==> src/rtl/seq_arith_unit.sv <==
// Sequential signed arithmetic unit: single-cycle add/sub/absdiff and a
// WIDTH-cycle shift-add multiplier, with a valid/ready handshake on both sides.
module seq_arith_unit #(
    parameter int WIDTH = 4
) (
    input  logic                    clk,
    input  logic                    rst,
    input  logic                    in_valid,
    output logic                    in_ready,
    input  logic signed [WIDTH-1:0] A,
    input  logic signed [WIDTH-1:0] B,
    input  logic        [1:0]       sel,
    output logic                    out_valid,
    input  logic                    out_ready,
    output logic signed [WIDTH-1:0] Q,
    output logic                    overflow
);

    localparam int PW = 2 * WIDTH;
    localparam int CW = (WIDTH > 1) ? $clog2(WIDTH) : 1;
    localparam logic [CW-1:0] LAST = CW'(WIDTH - 1);

    typedef enum logic [1:0] {IDLE, CALC, DONE} state_t;

    state_t                 state;
    logic        [CW-1:0]   cnt;
    logic signed [PW-1:0]   prod;
    logic signed [PW-1:0]   prod_nxt;
    logic signed [PW-1:0]   a_ext;
    logic signed [PW-1:0]   partial;
    logic signed [WIDTH-1:0] a_r;
    logic signed [WIDTH-1:0] b_r;
    logic signed [WIDTH:0]  sum;
    logic signed [WIDTH:0]  diff;
    logic signed [WIDTH:0]  absd;
    logic signed [WIDTH-1:0] alu_q;
    logic                   alu_ovf;
    logic                   accept;

    function automatic logic signed [WIDTH:0] ext1(input logic signed [WIDTH-1:0] v);
        return {v[WIDTH-1], v};
    endfunction

    // A WIDTH+1-bit signed value fits WIDTH bits iff its top two bits agree.
    function automatic logic wide_ovf(input logic signed [WIDTH:0] v);
        return v[WIDTH] ^ v[WIDTH-1];
    endfunction

    function automatic logic prod_ovf(input logic signed [PW-1:0] p);
        return !((&p[PW-1:WIDTH-1]) || !(|p[PW-1:WIDTH-1]));
    endfunction

    assign accept = in_valid && in_ready;

    always_comb begin
        sum     = ext1(A) + ext1(B);
        diff    = ext1(A) - ext1(B);
        absd    = diff[WIDTH] ? -diff : diff;
        alu_q   = '0;
        alu_ovf = 1'b0;
        case (sel)
            2'b00: begin alu_q = sum[WIDTH-1:0];  alu_ovf = wide_ovf(sum);  end
            2'b01: begin alu_q = diff[WIDTH-1:0]; alu_ovf = wide_ovf(diff); end
            2'b11: begin alu_q = absd[WIDTH-1:0]; alu_ovf = absd[WIDTH] | absd[WIDTH-1]; end
            default: begin alu_q = '0; alu_ovf = 1'b0; end
        endcase
    end

    // The multiplier's MSB carries negative weight, so the last step subtracts.
    always_comb begin
        a_ext    = {{WIDTH{a_r[WIDTH-1]}}, a_r};
        partial  = a_ext <<< cnt;
        prod_nxt = prod;
        if (b_r[cnt])
            prod_nxt = (cnt == LAST) ? prod - partial : prod + partial;
    end

    always_ff @(posedge clk) begin
        if (accept) begin
            a_r <= A;
            b_r <= B;
        end
    end

    always_ff @(posedge clk or posedge rst) begin
        if (rst) begin
            state     <= IDLE;
            in_ready  <= 1'b0;
            out_valid <= 1'b0;
            Q         <= '0;
            overflow  <= 1'b0;
            prod      <= '0;
            cnt       <= '0;
        end else begin
            case (state)
                IDLE: begin
                    if (accept) begin
                        in_ready <= 1'b0;
                        if (sel == 2'b10) begin
                            state <= CALC;
                            cnt   <= '0;
                            prod  <= '0;
                        end else begin
                            state     <= DONE;
                            out_valid <= 1'b1;
                            Q         <= alu_q;
                            overflow  <= alu_ovf;
                        end
                    end else begin
                        in_ready <= 1'b1;
                    end
                end
                CALC: begin
                    prod <= prod_nxt;
                    cnt  <= cnt + CW'(1);
                    if (cnt == LAST) begin
                        state     <= DONE;
                        out_valid <= 1'b1;
                        Q         <= prod_nxt[WIDTH-1:0];
                        overflow  <= prod_ovf(prod_nxt);
                    end
                end
                DONE: begin
                    if (out_ready) begin
                        state     <= IDLE;
                        out_valid <= 1'b0;
                        in_ready  <= 1'b1;
                    end
                end
                default: begin
                    state    <= IDLE;
                    in_ready <= 1'b0;
                end
            endcase
        end
    end

endmodule

==> config.mk <==
export PLATFORM = asap7
export DESIGN_NAME = seq_arith_unit
export DESIGN_NICKNAME = d
export VERILOG_FILES = /design/src/rtl/seq_arith_unit.sv
export SDC_FILE = /design/constraint.sdc
export NUM_CORES = 1
export LEC_CHECK = 0
export BUFFER_PORTS_ARGS = -buffer_cell BUFx2_ASAP7_75t_R
export CAP_MARGIN = 0
export CORE_UTILIZATION = 55
export CORNER = BC
export CTS_CLUSTER_SIZE = 30
export DETAILED_ROUTE_END_ITERATION = 16
export GPL_TIMING_DRIVEN = 0
export PLACE_DENSITY = 0.86
export SYNTH_ARGS = -nofsm -noshare
export SYNTH_HDL_FRONTEND = slang
export SYNTH_SLANG_ARGS = --single-unit
==> constraint.sdc <==
# times in ps, capacitances in fF
create_clock -name clk -period 450 [get_ports clk]
set_input_delay 67.5 -clock clk [delete_from_list [all_inputs] [get_ports clk]]
set_output_delay 67.5 -clock clk [all_outputs]
set_load 1 [all_outputs]
## Word level (Yosys, flattened, before mapping)

Index checks and enable logic that the tools add are counted.

- Register bits: 27
- Bits of input ports: 14
- Output and inout port bits: 7
- Logic and storage cells: 81

- Add/subtract/negate cells: 6
- Order comparisons: 1
- Equal/unequal tests: 11
- Shift operators: 1
- Muxes and demuxes: 34
- Bitwise operators: 4
- Reduce and logical (&&, ||, !) cells: 15

Operator list:

| kind | count |
|---|---|
| 2-to-1 mux 8 bit | 4 |
| one-hot mux 8 bit (2 select lines) | 1 |
| 2-to-1 mux 2 bit | 6 |
| 2-to-1 mux 4 bit | 3 |
| one-hot mux 4 bit (3 select lines) | 1 |
| 2-to-1 mux 1 bit | 10 |
| != test 2 bit (second input constant) | 5 |
| AND reduction 5 bit | 2 |
| one-hot mux 1 bit (3 select lines) | 3 |
| adder 8 bit | 1 |
| == test 2 bit (second input constant) | 4 |
| one-hot mux 4 bit (2 select lines) | 1 |
| <<< shifter 4 x 2 -> 8 bit | 1 |
| subtractor 8 bit | 1 |
| one-hot mux 2 bit (3 select lines) | 1 |
| AND reduction 3 bit | 2 |
| adder 4 x 4 -> 5 bit | 1 |
| 2-to-1 mux 5 bit | 1 |
| negation 5 bit | 1 |
| OR reduction 5 bit | 1 |
| subtractor 4 x 4 -> 5 bit | 1 |
| == test 2 x 1 -> 1 bit (second input constant) | 2 |
| zero test 2 bit | 2 |
| one-hot mux 2 bit (2 select lines) | 1 |
| other kinds (14) | 16 |

## Depth between registers and ports, before layout

Gate-level depths: netlist of run 1.

- Word-level depth: 10
- Depth in mapped cells: 17
- Gate-level depth less buffers: 16

## Worst setup path after synthesis of run 1

Ideal clock, no wire load.

- Kind: register to register
- From: register cnt[0]
- To: register overflow
- Library setup time: 15.3 ps
- Arrival: 347.1 ps
- Data required time: 434.7 ps
- Setup slack: 87.6 ps
- Stages on the path, launching flop included: 17
- Path buffers: 1
- Period minus slack after synthesis: 362.4 ps
- Cell sequence: DFFASRHQNx1 -> INVx2 -> BUFx3 -> OR3x1 -> AO21x1 -> FAx1 -> INVx1 -> FAx1 -> FAx1 -> INVx1 -> MAJx2 -> OA221x2 -> AND5x2 -> NOR3x1 -> AND3x1 -> OA21x2 -> OAI22x1

- Longest elaborated chain between the ends: 10
- Elaborated cells between the ends (all ways): 17
- Classes of those cells: 2 x add/sub; 2 x eq/ne; 1 x shift; 6 x mux; 6 x reduce/logical

RTL lines:

| item | line | source |
|---|---|---|
| start, declared | 26 | `logic [CW-1:0] cnt;` |
| start signal, assigned | 115 | `cnt <= cnt + CW'(1);` |
| <<< shifter 4 x 2 -> 8 bit | 72 | `partial = a_ext <<< cnt;` |
| adder 8 bit / subtractor 8 bit (equally long branches) | 75 | `prod_nxt = (cnt == LAST) ? prod - partial : prod + partial;` |
| 2-to-1 mux 8 bit | 75 |  |
| 2-to-1 mux 8 bit | 74 | `if (b_r[cnt])` |
| OR reduction 5 bit | 50 | `return !((&p[PW-1:WIDTH-1]) \|\| !(\|p[PW-1:WIDTH-1]));` |
| zero test 1 bit | 50 |  |
| logical OR 1 bit | 50 |  |
| zero test 1 bit | 50 |  |
| 2-to-1 mux 1 bit | 116 | `if (cnt == LAST) begin` |
| one-hot mux 1 bit (2 select lines) | 95 | `case (state)` |
| end signal, assigned | 107 | `overflow <= alu_ovf;` |
| end signal, assigned | 120 | `overflow <= prod_ovf(prod_nxt);` |
| end, declared | 16 | `output logic overflow` |

Parallel ways exist; a longest one is shown, timed or not. The select of a mux whose other input is x is not followed.
A chain may end at the register's enable or synchronous reset.

## Final worst setup path of run 1

- From: register cnt[1]
- To: register overflow

The elaborated chain is that of the path after synthesis.

==> impl_metrics.tcl, run 1 <==
set metrics [dict create \
    status "finished, final reports clean" \
    cts_setup_buffers 0 \
    ys_async_sr_fraction_pct 70.4 \
    critPathBufInv 3 \
    setup_tns_ps 0 \
    cts_root_buf "BUFx2" \
    yosys.cell_count.top_type "INVx1" \
    power.leakage_nw 24.4 \
    slowest_delay_ps 71 \
    slew_headroom_pct 63.1 \
    ant_nets 0 \
    start_kind "flip-flop" \
    ys.flop_type "DFFASRHQNx1" \
    regArea_um2 9.54 \
    grt_pass1_vias 2592 \
    synth_sequential_area_ratio_pct 24.6 \
    grt-ovfl-total 0 \
    dr_wl_m4_um 62 \
    drtPass1Iterations 4 \
    finalMaxSlewViolations 0 \
    grt_max_degree 20 \
    crit_family "compound AO/OA/AOI/OAI gates" \
    htree_levels 1 \
    fmaxAchievable_mhz 2560 \
    yosys-top-cells-area "DFFASRHQNx1 (19%), AO21x1 (6.1%), DFFHQNx1 (6.0%)" \
    cts_tree "built" \
    yosysWarnings 1 \
    start_util_pct 57.5 \
    wl_m2_um 251 \
    design_area_um2 42.9 \
    netlist.area_leader.share_pct 18.6 \
    finClkSkew_ps 4.84 \
    cts_sinks 27 \
    ys_top_cells_by_count "INVx1 (35), AO21x1 (27), AND3x1 (21), AND2x2 (19), DFFASRHQNx1 (19)" \
    wl_um 697 \
    cts_buffers 3 \
    gp_congestion 0.590 \
    power.density_nw_per_um2 23400 \
    setup_viol 0 \
    clock_latency_ps 40 \
    vias 2897 \
    core_area_um2 67.4 \
    drc_errors 0 \
    hold_violations 0 \
    hold_buffers 0 \
    cts_buffer_depth 2 \
    syn_inst 308 \
    drt_iter0_drc 70 \
    drive_above_1_share_pct 34.1 \
    synth_area_um2 38.7 \
    wl_m3_um 370 \
    dieWidth_um 10.4 \
    grt_util_all_layers_pct 7.84 \
    max-cap-violations 0 \
    grt_pass1_wl_mm 1.15 \
    yosys_register_bits 27 \
    cts_resized 0 \
    dieArea_um2 108 \
    diodes 0 \
    rows 30 \
    worstSetupEndpointType "flip-flop" \
    area_delta_synth_final_pct 10.9 \
    path_clk_slew_ps 36 \
    wl_per_cell_um 1.70 \
    synth_top_area_cell "DFFASRHQNx1" \
    place_hpwl_um 564 \
    postPlaceCellArea_um2 42.6 \
    crit_required_ps 476 \
    grt_setup_unrepaired "false" \
    fill_cells 370 \
    worst_slew_pin_slew_ps 118 \
    critPathKind "flip-flop to flip-flop" \
    slowest_stage "DFFASRHQNx1" \
    post-route-period-util_pct 86.7 \
    vias_per_cell 7.08 \
    num_io_pins 21 \
    cp_max_fo 10 \
    ir_drop_mv 5.11 \
    nets 373 \
    worstPathCellList "INVx5 -> BUFx12f -> AO31x2 -> AOI211x1 -> OA211x2 -> FAx1 -> INVx1 -> MAJx2 -> OA221x2 -> AND5x2 -> NAND3x1 -> NOR3x1 -> OA21x2 -> OAI22x1" \
    multi_input_area_um2 25.6 \
    hp-class "flip-flop to flip-flop" \
    yosysUniqueCellTypes 49 \
    die_h_um 10.4 \
    arrival_ps 417 \
    syn-mean-instance-area_um2 0.126 \
    period_minus_slack_ps 390 \
    io_buffers 19 \
]
-- layout by cell type (no fill, tap or decap), types with 6 or more instances in the layout --
cell	count
AND3x1	21
DFFASRHQNx1	19
AND4x1	6
NOR2x1	16
FAx1	9
OAI21x1	8
OR3x1	11
AOI21x1	7
DFFHQNx1	8
TIEHIx1	19
OA211x2	11
BUFx2	32
NAND2x1	18
OA21x2	13
AO21x1	27
INVx1	35
AND2x2	19
-- final timing paths --
kind                                            start                    end  cells past startpoint  slack (ps)
worst min-delay path            out_valid$_DFFE_PP0P_  out_valid$_DFFE_PP0P_                      1          38
max in group asynchronous                         rst     cnt[1]$_DFFE_PP0P_                      2         376
min in group asynchronous                         rst       Q[3]$_DFFE_PP0P_                      2          50
worst min register to register  out_valid$_DFFE_PP0P_  out_valid$_DFFE_PP0P_                      1          38
worst max register to register     cnt[1]$_DFFE_PP0P_   overflow$_DFFE_PP0P_                     14          60
worst max-delay path               cnt[1]$_DFFE_PP0P_   overflow$_DFFE_PP0P_                     14          60
-- state kept, by name, summed over array words and instances (netlist names) --
name       count
state          2
b_r            4
overflow       1
Q              4
cnt            2
in_ready       1
a_r            4
prod           8
out_valid      1
-- cell families after synthesis --
group	share of synthesized area (%)
adders and majority gates	5.08
other	0.113
DFF	24.6
AOI/OAI and AO/OA	27.3
xor gates and xnor gates	3.31
buffers and inverters	9.19
and+or+nand+nor	30.4
-- area by class of cell --
class                      count  area share (%)
clock buffer                   3           0.509
timing repair buffer          19            3.23
inverter                      38            4.07
sequential                    27            22.2
multi-input combinational    224            59.6
tie                           19            1.94
buffer                        18            4.21
clock inverter                 1           0.204
tap                           60            4.07
-- through the flow --
| stage | hold WS (ps) | setup slack (ps) | instances | utilization, % | total power [W] |
|---|---|---|---|---|---|
| 2_1_floorplan | 37.1 | 87.6 | 326 | - | 0.000883 |
| 5_1_grt | 39.4 | 47.8 | 409 | 63.7 | 0.00104 |
| 3_3_place_gp | 38.2 | 71.3 | 405 | 63.3 | 0.000953 |
| 3_5_place_dp | 38.3 | 67.0 | 405 | 63.3 | 0.000965 |
| 4_1_cts | 38.4 | 61.5 | 409 | 63.7 | 0.00100 |
| 6_report | 38.4 | 59.8 | 409 | 63.7 | 0.00101 |
-- power by group --
| part | switching [W] | internal, W | leakage (nW) |
|---|---|---|---|
| Combinational | 0.000412 | 0.000366 | 20.8 |
| Sequential | 0.0000405 | 0.000148 | 3.39 |
| Clock | 0.0000292 | 0.0000108 | 0.196 |
| Total | 0.000481 | 0.000525 | 24.4 |
-- worst reg2reg max path, stage delays in order, from the launching register on --
cell         delay [ps]
DFFASRHQNx1          71
INVx5                17
BUFx12f              17
AO31x2               21
AOI211x1             29
OA211x2              45
FAx1                 24
INVx1                13
MAJx2                29
OA221x2              26
AND5x2               26
NAND3x1              18
NOR3x1               14
OA21x2               20
OAI22x1              10
-- routing by layer --
metal	track usage [%]	share of wire (%)
M6	0	0
M7	0	0
M5	1.78	1.9
M4	1.56	8.9
M2	17.7	36
M3	16.7	53
(Power assumes the default switching activity.)
==> run 2: changes to the inputs <==
--- a/config.mk
+++ b/config.mk
@@ -5,14 +5,15 @@
 export SDC_FILE = /design/constraint.sdc
 export NUM_CORES = 1
 export LEC_CHECK = 0
+export ABC_AREA = 1
 export BUFFER_PORTS_ARGS = -buffer_cell BUFx2_ASAP7_75t_R
 export CAP_MARGIN = 0
-export CORE_UTILIZATION = 55
+export CORE_UTILIZATION = 50
 export CORNER = BC
 export CTS_CLUSTER_SIZE = 30
 export DETAILED_ROUTE_END_ITERATION = 16
 export GPL_TIMING_DRIVEN = 0
-export PLACE_DENSITY = 0.86
+export PLACE_DENSITY = 0.8
 export SYNTH_ARGS = -nofsm -noshare
 export SYNTH_HDL_FRONTEND = slang
 export SYNTH_SLANG_ARGS = --single-unit
==> constraint.sdc (replaced) <==
# times in ps, capacitances in fF
create_clock -name clk -period 445 [get_ports clk]
set_input_delay 66.75 -clock clk [delete_from_list [all_inputs] [get_ports clk]]
set_output_delay 66.75 -clock clk [all_outputs]
set_load 1 [all_outputs]
==> run 2 against run 1 <==
Cell area down 5.0%; cell count is 0.98% higher; via count fell by 9.4%; clock skew up 0.75 ps; global-route usage shrank 0.54 points; setup slack better by 13 ps; critical endpoint unchanged; utilization decreased by 6.3 points; flip-flop and latch count is the same; sequential share of layout area rose by 1.2 points; critical path type unchanged; non-clock buffer count fell by 11; hold slack got worse by 7.4 ps; die area is 2.8% higher.
==> impl_metrics.tcl, run 2 <==
set metrics [dict create \
    status "finished, final reports clean" \
    cp_max_fo 7 \
    grt_setup_unrepaired "false" \
    num_io_pins 21 \
    grt-ovfl-total 0 \
    cts_root_buf "BUFx2" \
    final-instance-count-excl-fill 413 \
    finalMaxSlewViolations 0 \
    place_hpwl_um 533 \
    max-cap-violations 0 \
    arrival_ps 399 \
    diodes 0 \
    io_buffers 20 \
    drt_iter0_drc 86 \
    post-route-period-util_pct 83.6 \
    drive_above_1_share_pct 21.1 \
    synth_area_um2 36.4 \
    ys_top_cells_by_count "INVx1 (56), NOR2x1 (34), NAND2x1 (31), AO21x1 (29), OAI21x1 (25)" \
    dieArea_um2 111 \
    regArea_um2 9.54 \
    grt_pass1_vias 2485 \
    wl_um 636 \
    hold_buffers 0 \
    synth_top_area_cell "DFFASRHQNx1" \
    finClkSkew_ps 5.59 \
    multi_input_area_um2 23.5 \
    drtPass1Iterations 3 \
    yosys.cell_count.top_type "INVx1" \
    yosys-top-cells-area "DFFASRHQNx1 (20%), NOR2x1 (8.2%), OAI21x1 (8.0%)" \
    clock_latency_ps 40 \
    crit_required_ps 472 \
    ys_async_sr_fraction_pct 70.4 \
    yosys_register_bits 27 \
    fill_cells 380 \
    die_h_um 10.5 \
    setup_tns_ps 0 \
    cts_buffers 3 \
    nets 375 \
    slew_headroom_pct 63.1 \
    rr_startpoint "cnt[0]$_DFFE_PP0P_" \
    syn-mean-instance-area_um2 0.118 \
    path_clk_slew_ps 37 \
    dieWidth_um 10.5 \
    grt_max_degree 20 \
    grt_util_all_layers_pct 7.30 \
    start_util_pct 51.3 \
    yosysUniqueCellTypes 29 \
    wl_per_cell_um 1.54 \
    holdPathStages 2 \
    cts_sinks 27 \
    crit_start "cnt[0]$_DFFE_PP0P_" \
    largest_register_ffs 8 \
    cts_tree "built" \
    dr_wl_m4_um 54 \
    wl_m3_um 338 \
    rr_worst_depth 17 \
    final_common_cell "INVx1" \
    wl_m2_um 237 \
    hold_violations 0 \
    worst_slew_pin_slew_ps 118 \
    setup_viol 0 \
    vias 2624 \
    period_minus_slack_ps 372 \
    hp-start "out_ready" \
    rows 31 \
    start_kind "flip-flop" \
    ys.flop_type "DFFASRHQNx1" \
    grt_pass1_wl_mm 1.08 \
    placedCellCount 409 \
    yosysWarnings 1 \
    critPathKind "flip-flop to flip-flop" \
    cts_buffer_depth 2 \
    area_delta_synth_final_pct 12.0 \
    layout_common_cells "INVx1 (56), NOR2x1 (34), NAND2x1 (31)" \
    synth_sequential_area_ratio_pct 26.2 \
    htree_levels 1 \
    vias_per_cell 6.35 \
    drc_errors 0 \
    gp_congestion 0.549 \
    postPlaceCellArea_um2 40.5 \
    syn_inst 309 \
    cts_setup_buffers 0 \
    cts_resized 0 \
    netlist.area_leader.share_pct 19.8 \
    fmaxAchievable_mhz 2690 \
    hp-class "input pin to flip-flop" \
    top_register "prod" \
    core_area_um2 71.0 \
    ant_nets 0 \
    worstSetupEndpointType "flip-flop" \
    design_area_um2 40.8 \
]
run 2: cell count changes in the layout (fill, tap and decap cells not counted), moves of 6 or more:
cell	change
OA211x2	-11
NAND2x1	+13
OR3x1	-11
AOI21x1	+14
NOR2x2	+6
AND3x1	-14
AND4x1	-6
OAI21x1	+17
INVx1	+21
AND2x2	-8
NOR2x1	+18
run 2: final timing paths:
kind / slack [ps] / to
worst max register to register: 73 / overflow$_DFFE_PP0P_
worst max-delay path: 73 / overflow$_DFFE_PP0P_
worst min-delay path: 31 / state[1]$_DFFE_PP0P_
max in group asynchronous: 373 / cnt[0]$_DFFE_PP0P_
worst min register to register: 39 / Q[2]$_DFFE_PP0P_
min in group asynchronous: 49 / prod[7]$_DFFE_PP0P_
run 2: logic make-up after synthesis:
family / share of synthesized area (%)
DFF: 26.2
AOI/OAI and AO/OA: 28.5
other: 0.120
and+or+nand+nor: 26.5
adders and majority gates: 5.04
xor gates and xnor gates: 4.44
buffers and inverters: 9.20
run 2: worst max-delay path: stages (launching register included):
cell and delay, ps:
DFFASRHQNx1 64, INVx2 25, OAI21x1 11, NAND2x1 13, AO21x1 19, FAx1 17
INVx1 14, FAx1 28, FAx1 57, NAND2x1 15, OA21x2 19, INVx1 10
AND3x1 16, NAND2x1 12, NOR2x1 9, NAND2x1 9, NAND2x1 9, AOI21x1 10
run 2: routing by layer:
layer | global-route usage [%] | vias to the layer above | share of wire [%]
M1 | - | 1033 | -
M2 | 16.4 | 1450 | 37
M3 | 16.2 | 133 | 53
M4 | 1.57 | 8 | 8.5
M5 | 0.798 | 0 | 0.94
M6 | 0 | 0 | 0
M7 | 0 | - | 0
run 2: final cells by class:
type | instances | share of cell area, %
tie cells | 19 | 2.04
flip-flops and latches | 27 | 23.4
multi-input cells | 215 | 57.6
clock buffers | 3 | 0.536
plain buffers | 6 | 1.43
clock inverters | 1 | 0.214
inverters | 60 | 6.79
well taps | 62 | 4.43
repair buffers | 20 | 3.57
run 2: through the flow:
step | utilization, % | setup slack [ps] | hold WS, ps
final | 57.5 | 73.0 | 31.0
after global routing | 57.5 | 55.7 | 28.8
after CTS | 57.5 | 70.8 | 31.1
after global placement | 57.1 | 81.6 | 37.8
after detailed placement | 57.1 | 77.2 | 38.1
after floorplan | - | 105 | 36.9
Power of run 2 is left out: the tool's default activity adds up to more than one toggle a clock period on the data nets, which glitch-free logic cannot reach.
==> run 3: changes to the inputs <==
==> constraint.sdc (replaced) <==
# times in ps, capacitances in fF
create_clock -name clk -period 370 [get_ports clk]
set_input_delay 55.5 -clock clk [delete_from_list [all_inputs] [get_ports clk]]
set_output_delay 55.5 -clock clk [all_outputs]
set_load 1 [all_outputs]
==> run 3 against run 2 <==
Non-clock buffer count increased by 6; count of clock-buffer cells in the layout unchanged; register-to-register slack got worse by 54 ps; die area unchanged; maximum frequency increased by 6.0%; critical endpoint unchanged.
==> impl_metrics.tcl, run 3 (same netlist as run 2, synthesis figures left out) <==
set metrics [dict create \
    finalMaxSlewViolations 0 \
    ant_nets 0 \
    gp_congestion 0.549 \
    grt_max_degree 20 \
    grt_pass1_vias 2493 \
    worstSetupEndpointType "flip-flop" \
    cts_sinks 27 \
    wl_um 642 \
    slew_headroom_pct 62.9 \
    setup_tns_ps 0 \
    htree_levels 1 \
    drc_errors 0 \
    final_common_cell "INVx1" \
    fmaxAchievable_mhz 2850 \
    arrival_ps 378 \
    start_util_pct 51.3 \
    crit_required_ps 397 \
    cts_resized 0 \
    layout_common_cells "INVx1 (56), NOR2x1 (34), NAND2x1 (31)" \
    cts_buffers 3 \
    num_io_pins 21 \
    clock_latency_ps 40 \
    path_clk_slew_ps 37 \
    post-route-period-util_pct 94.8 \
    place_hpwl_um 533 \
    io_buffers 20 \
    critPathKind "flip-flop to flip-flop" \
    drt_iter0_drc 61 \
    setup_viol 0 \
    period_minus_slack_ps 351 \
    cp_max_fo 10 \
    hold_buffers 0 \
    hp-class "input pin to flip-flop" \
    top_register "prod" \
    dieWidth_um 10.5 \
    rrSetupSlack_ps 19 \
    core_area_um2 71.0 \
    vias 2602 \
    max-cap-violations 0 \
    diodes 0 \
    grt-ovfl-total 0 \
    wl_per_cell_um 1.53 \
    finClkSkew_ps 5.57 \
    start_kind "flip-flop" \
    grt_util_all_layers_pct 7.32 \
    rr_worst_depth 17 \
    dieArea_um2 111 \
    area_delta_synth_final_pct 13.4 \
    holdPathStages 2 \
    hold_violations 0 \
    drtPass1Iterations 4 \
    drive_above_1_share_pct 22.4 \
    cts_root_buf "BUFx2" \
    cts_buffer_depth 2 \
    rows 31 \
    grt_pass1_wl_mm 1.08 \
    grt_setup_unrepaired "false" \
    largest_register_ffs 8 \
    die_h_um 10.5 \
    cts_tree "built" \
    worst_slew_pin_slew_ps 119 \
    vias_per_cell 6.21 \
    nets 381 \
    status "finished, final reports clean" \
]
[run 3: final cells by class]
type / count / area [um2]
timing repair buffer: 26 / 1.98
sequential: 27 / 9.54
tie: 19 / 0.831
clock inverter: 1 / 0.0875
tap: 62 / 1.81
fill: 375 / 29.6
multi-input combinational: 215 / 23.5
buffer: 6 / 0.583
inverter: 60 / 2.77
clock buffer: 3 / 0.219
[run 3: critical path, stage by stage (launching register included)]
cell and delay (ps):
DFFASRHQNx1 56, BUFx6f 23, NAND2x1 16, NOR2x1 14
NAND2x1 14, FAx1 15, INVx1 14, FAx1 26
FAx1 51, NAND2x1 15, OA21x2 19, INVx1 10
AND3x1 15, NAND2x1 12, NOR2x1 9, NAND2x1 9
NAND2x1 9, AOI21x1 10
[run 3: worst paths after layout]
path                                        end                from
max                        overflow$_DFFE_PP0P_  cnt[0]$_DFFE_PP0P_
min reg2reg                    Q[2]$_DFFE_PP0P_    Q[2]$_DFFE_PP0P_
min in group asynchronous   prod[7]$_DFFE_PP0P_                 rst
max reg2reg                overflow$_DFFE_PP0P_  cnt[0]$_DFFE_PP0P_
max in group asynchronous    cnt[0]$_DFFE_PP0P_                 rst
min                        state[1]$_DFFE_PP0P_           out_ready
[run 3: routing by layer]
| metal | global-route usage [%] | wire length, um | up-vias |
|---|---|---|---|
| M7 | 0 | 0 | - |
| M6 | 0 | 0 | 0 |
| M5 | 0.798 | 6 | 0 |
| M4 | 1.57 | 51 | 10 |
| M3 | 16.3 | 344 | 122 |
| M2 | 16.5 | 240 | 1425 |
| M1 | - | - | 1045 |
[run 3: metrics by stage]
stage | cell area [um2] | setup WS (ps) | hold WS [ps] | std cells | utilization (%)
2_1_floorplan | 37.2 | 29.6 | 36.9 | 327 | -
3_3_place_gp | 40.5 | 6.62 | 37.8 | 409 | 57.1
3_5_place_dp | 40.5 | 2.24 | 38.1 | 409 | 57.1
4_1_cts | 40.9 | 8.62 | 19.9 | 414 | 57.6
5_1_grt | 41.3 | 4.10 | 17.5 | 419 | 58.2
6_report | 41.3 | 19.1 | 19.9 | 419 | 58.2
[run 3: timing repair]
item,4_1_cts,5_1_grt
setup endpoints to repair,1,1
pin swaps,0,2
setup buffers,1,5
Power of run 3 is left out for the same reason.
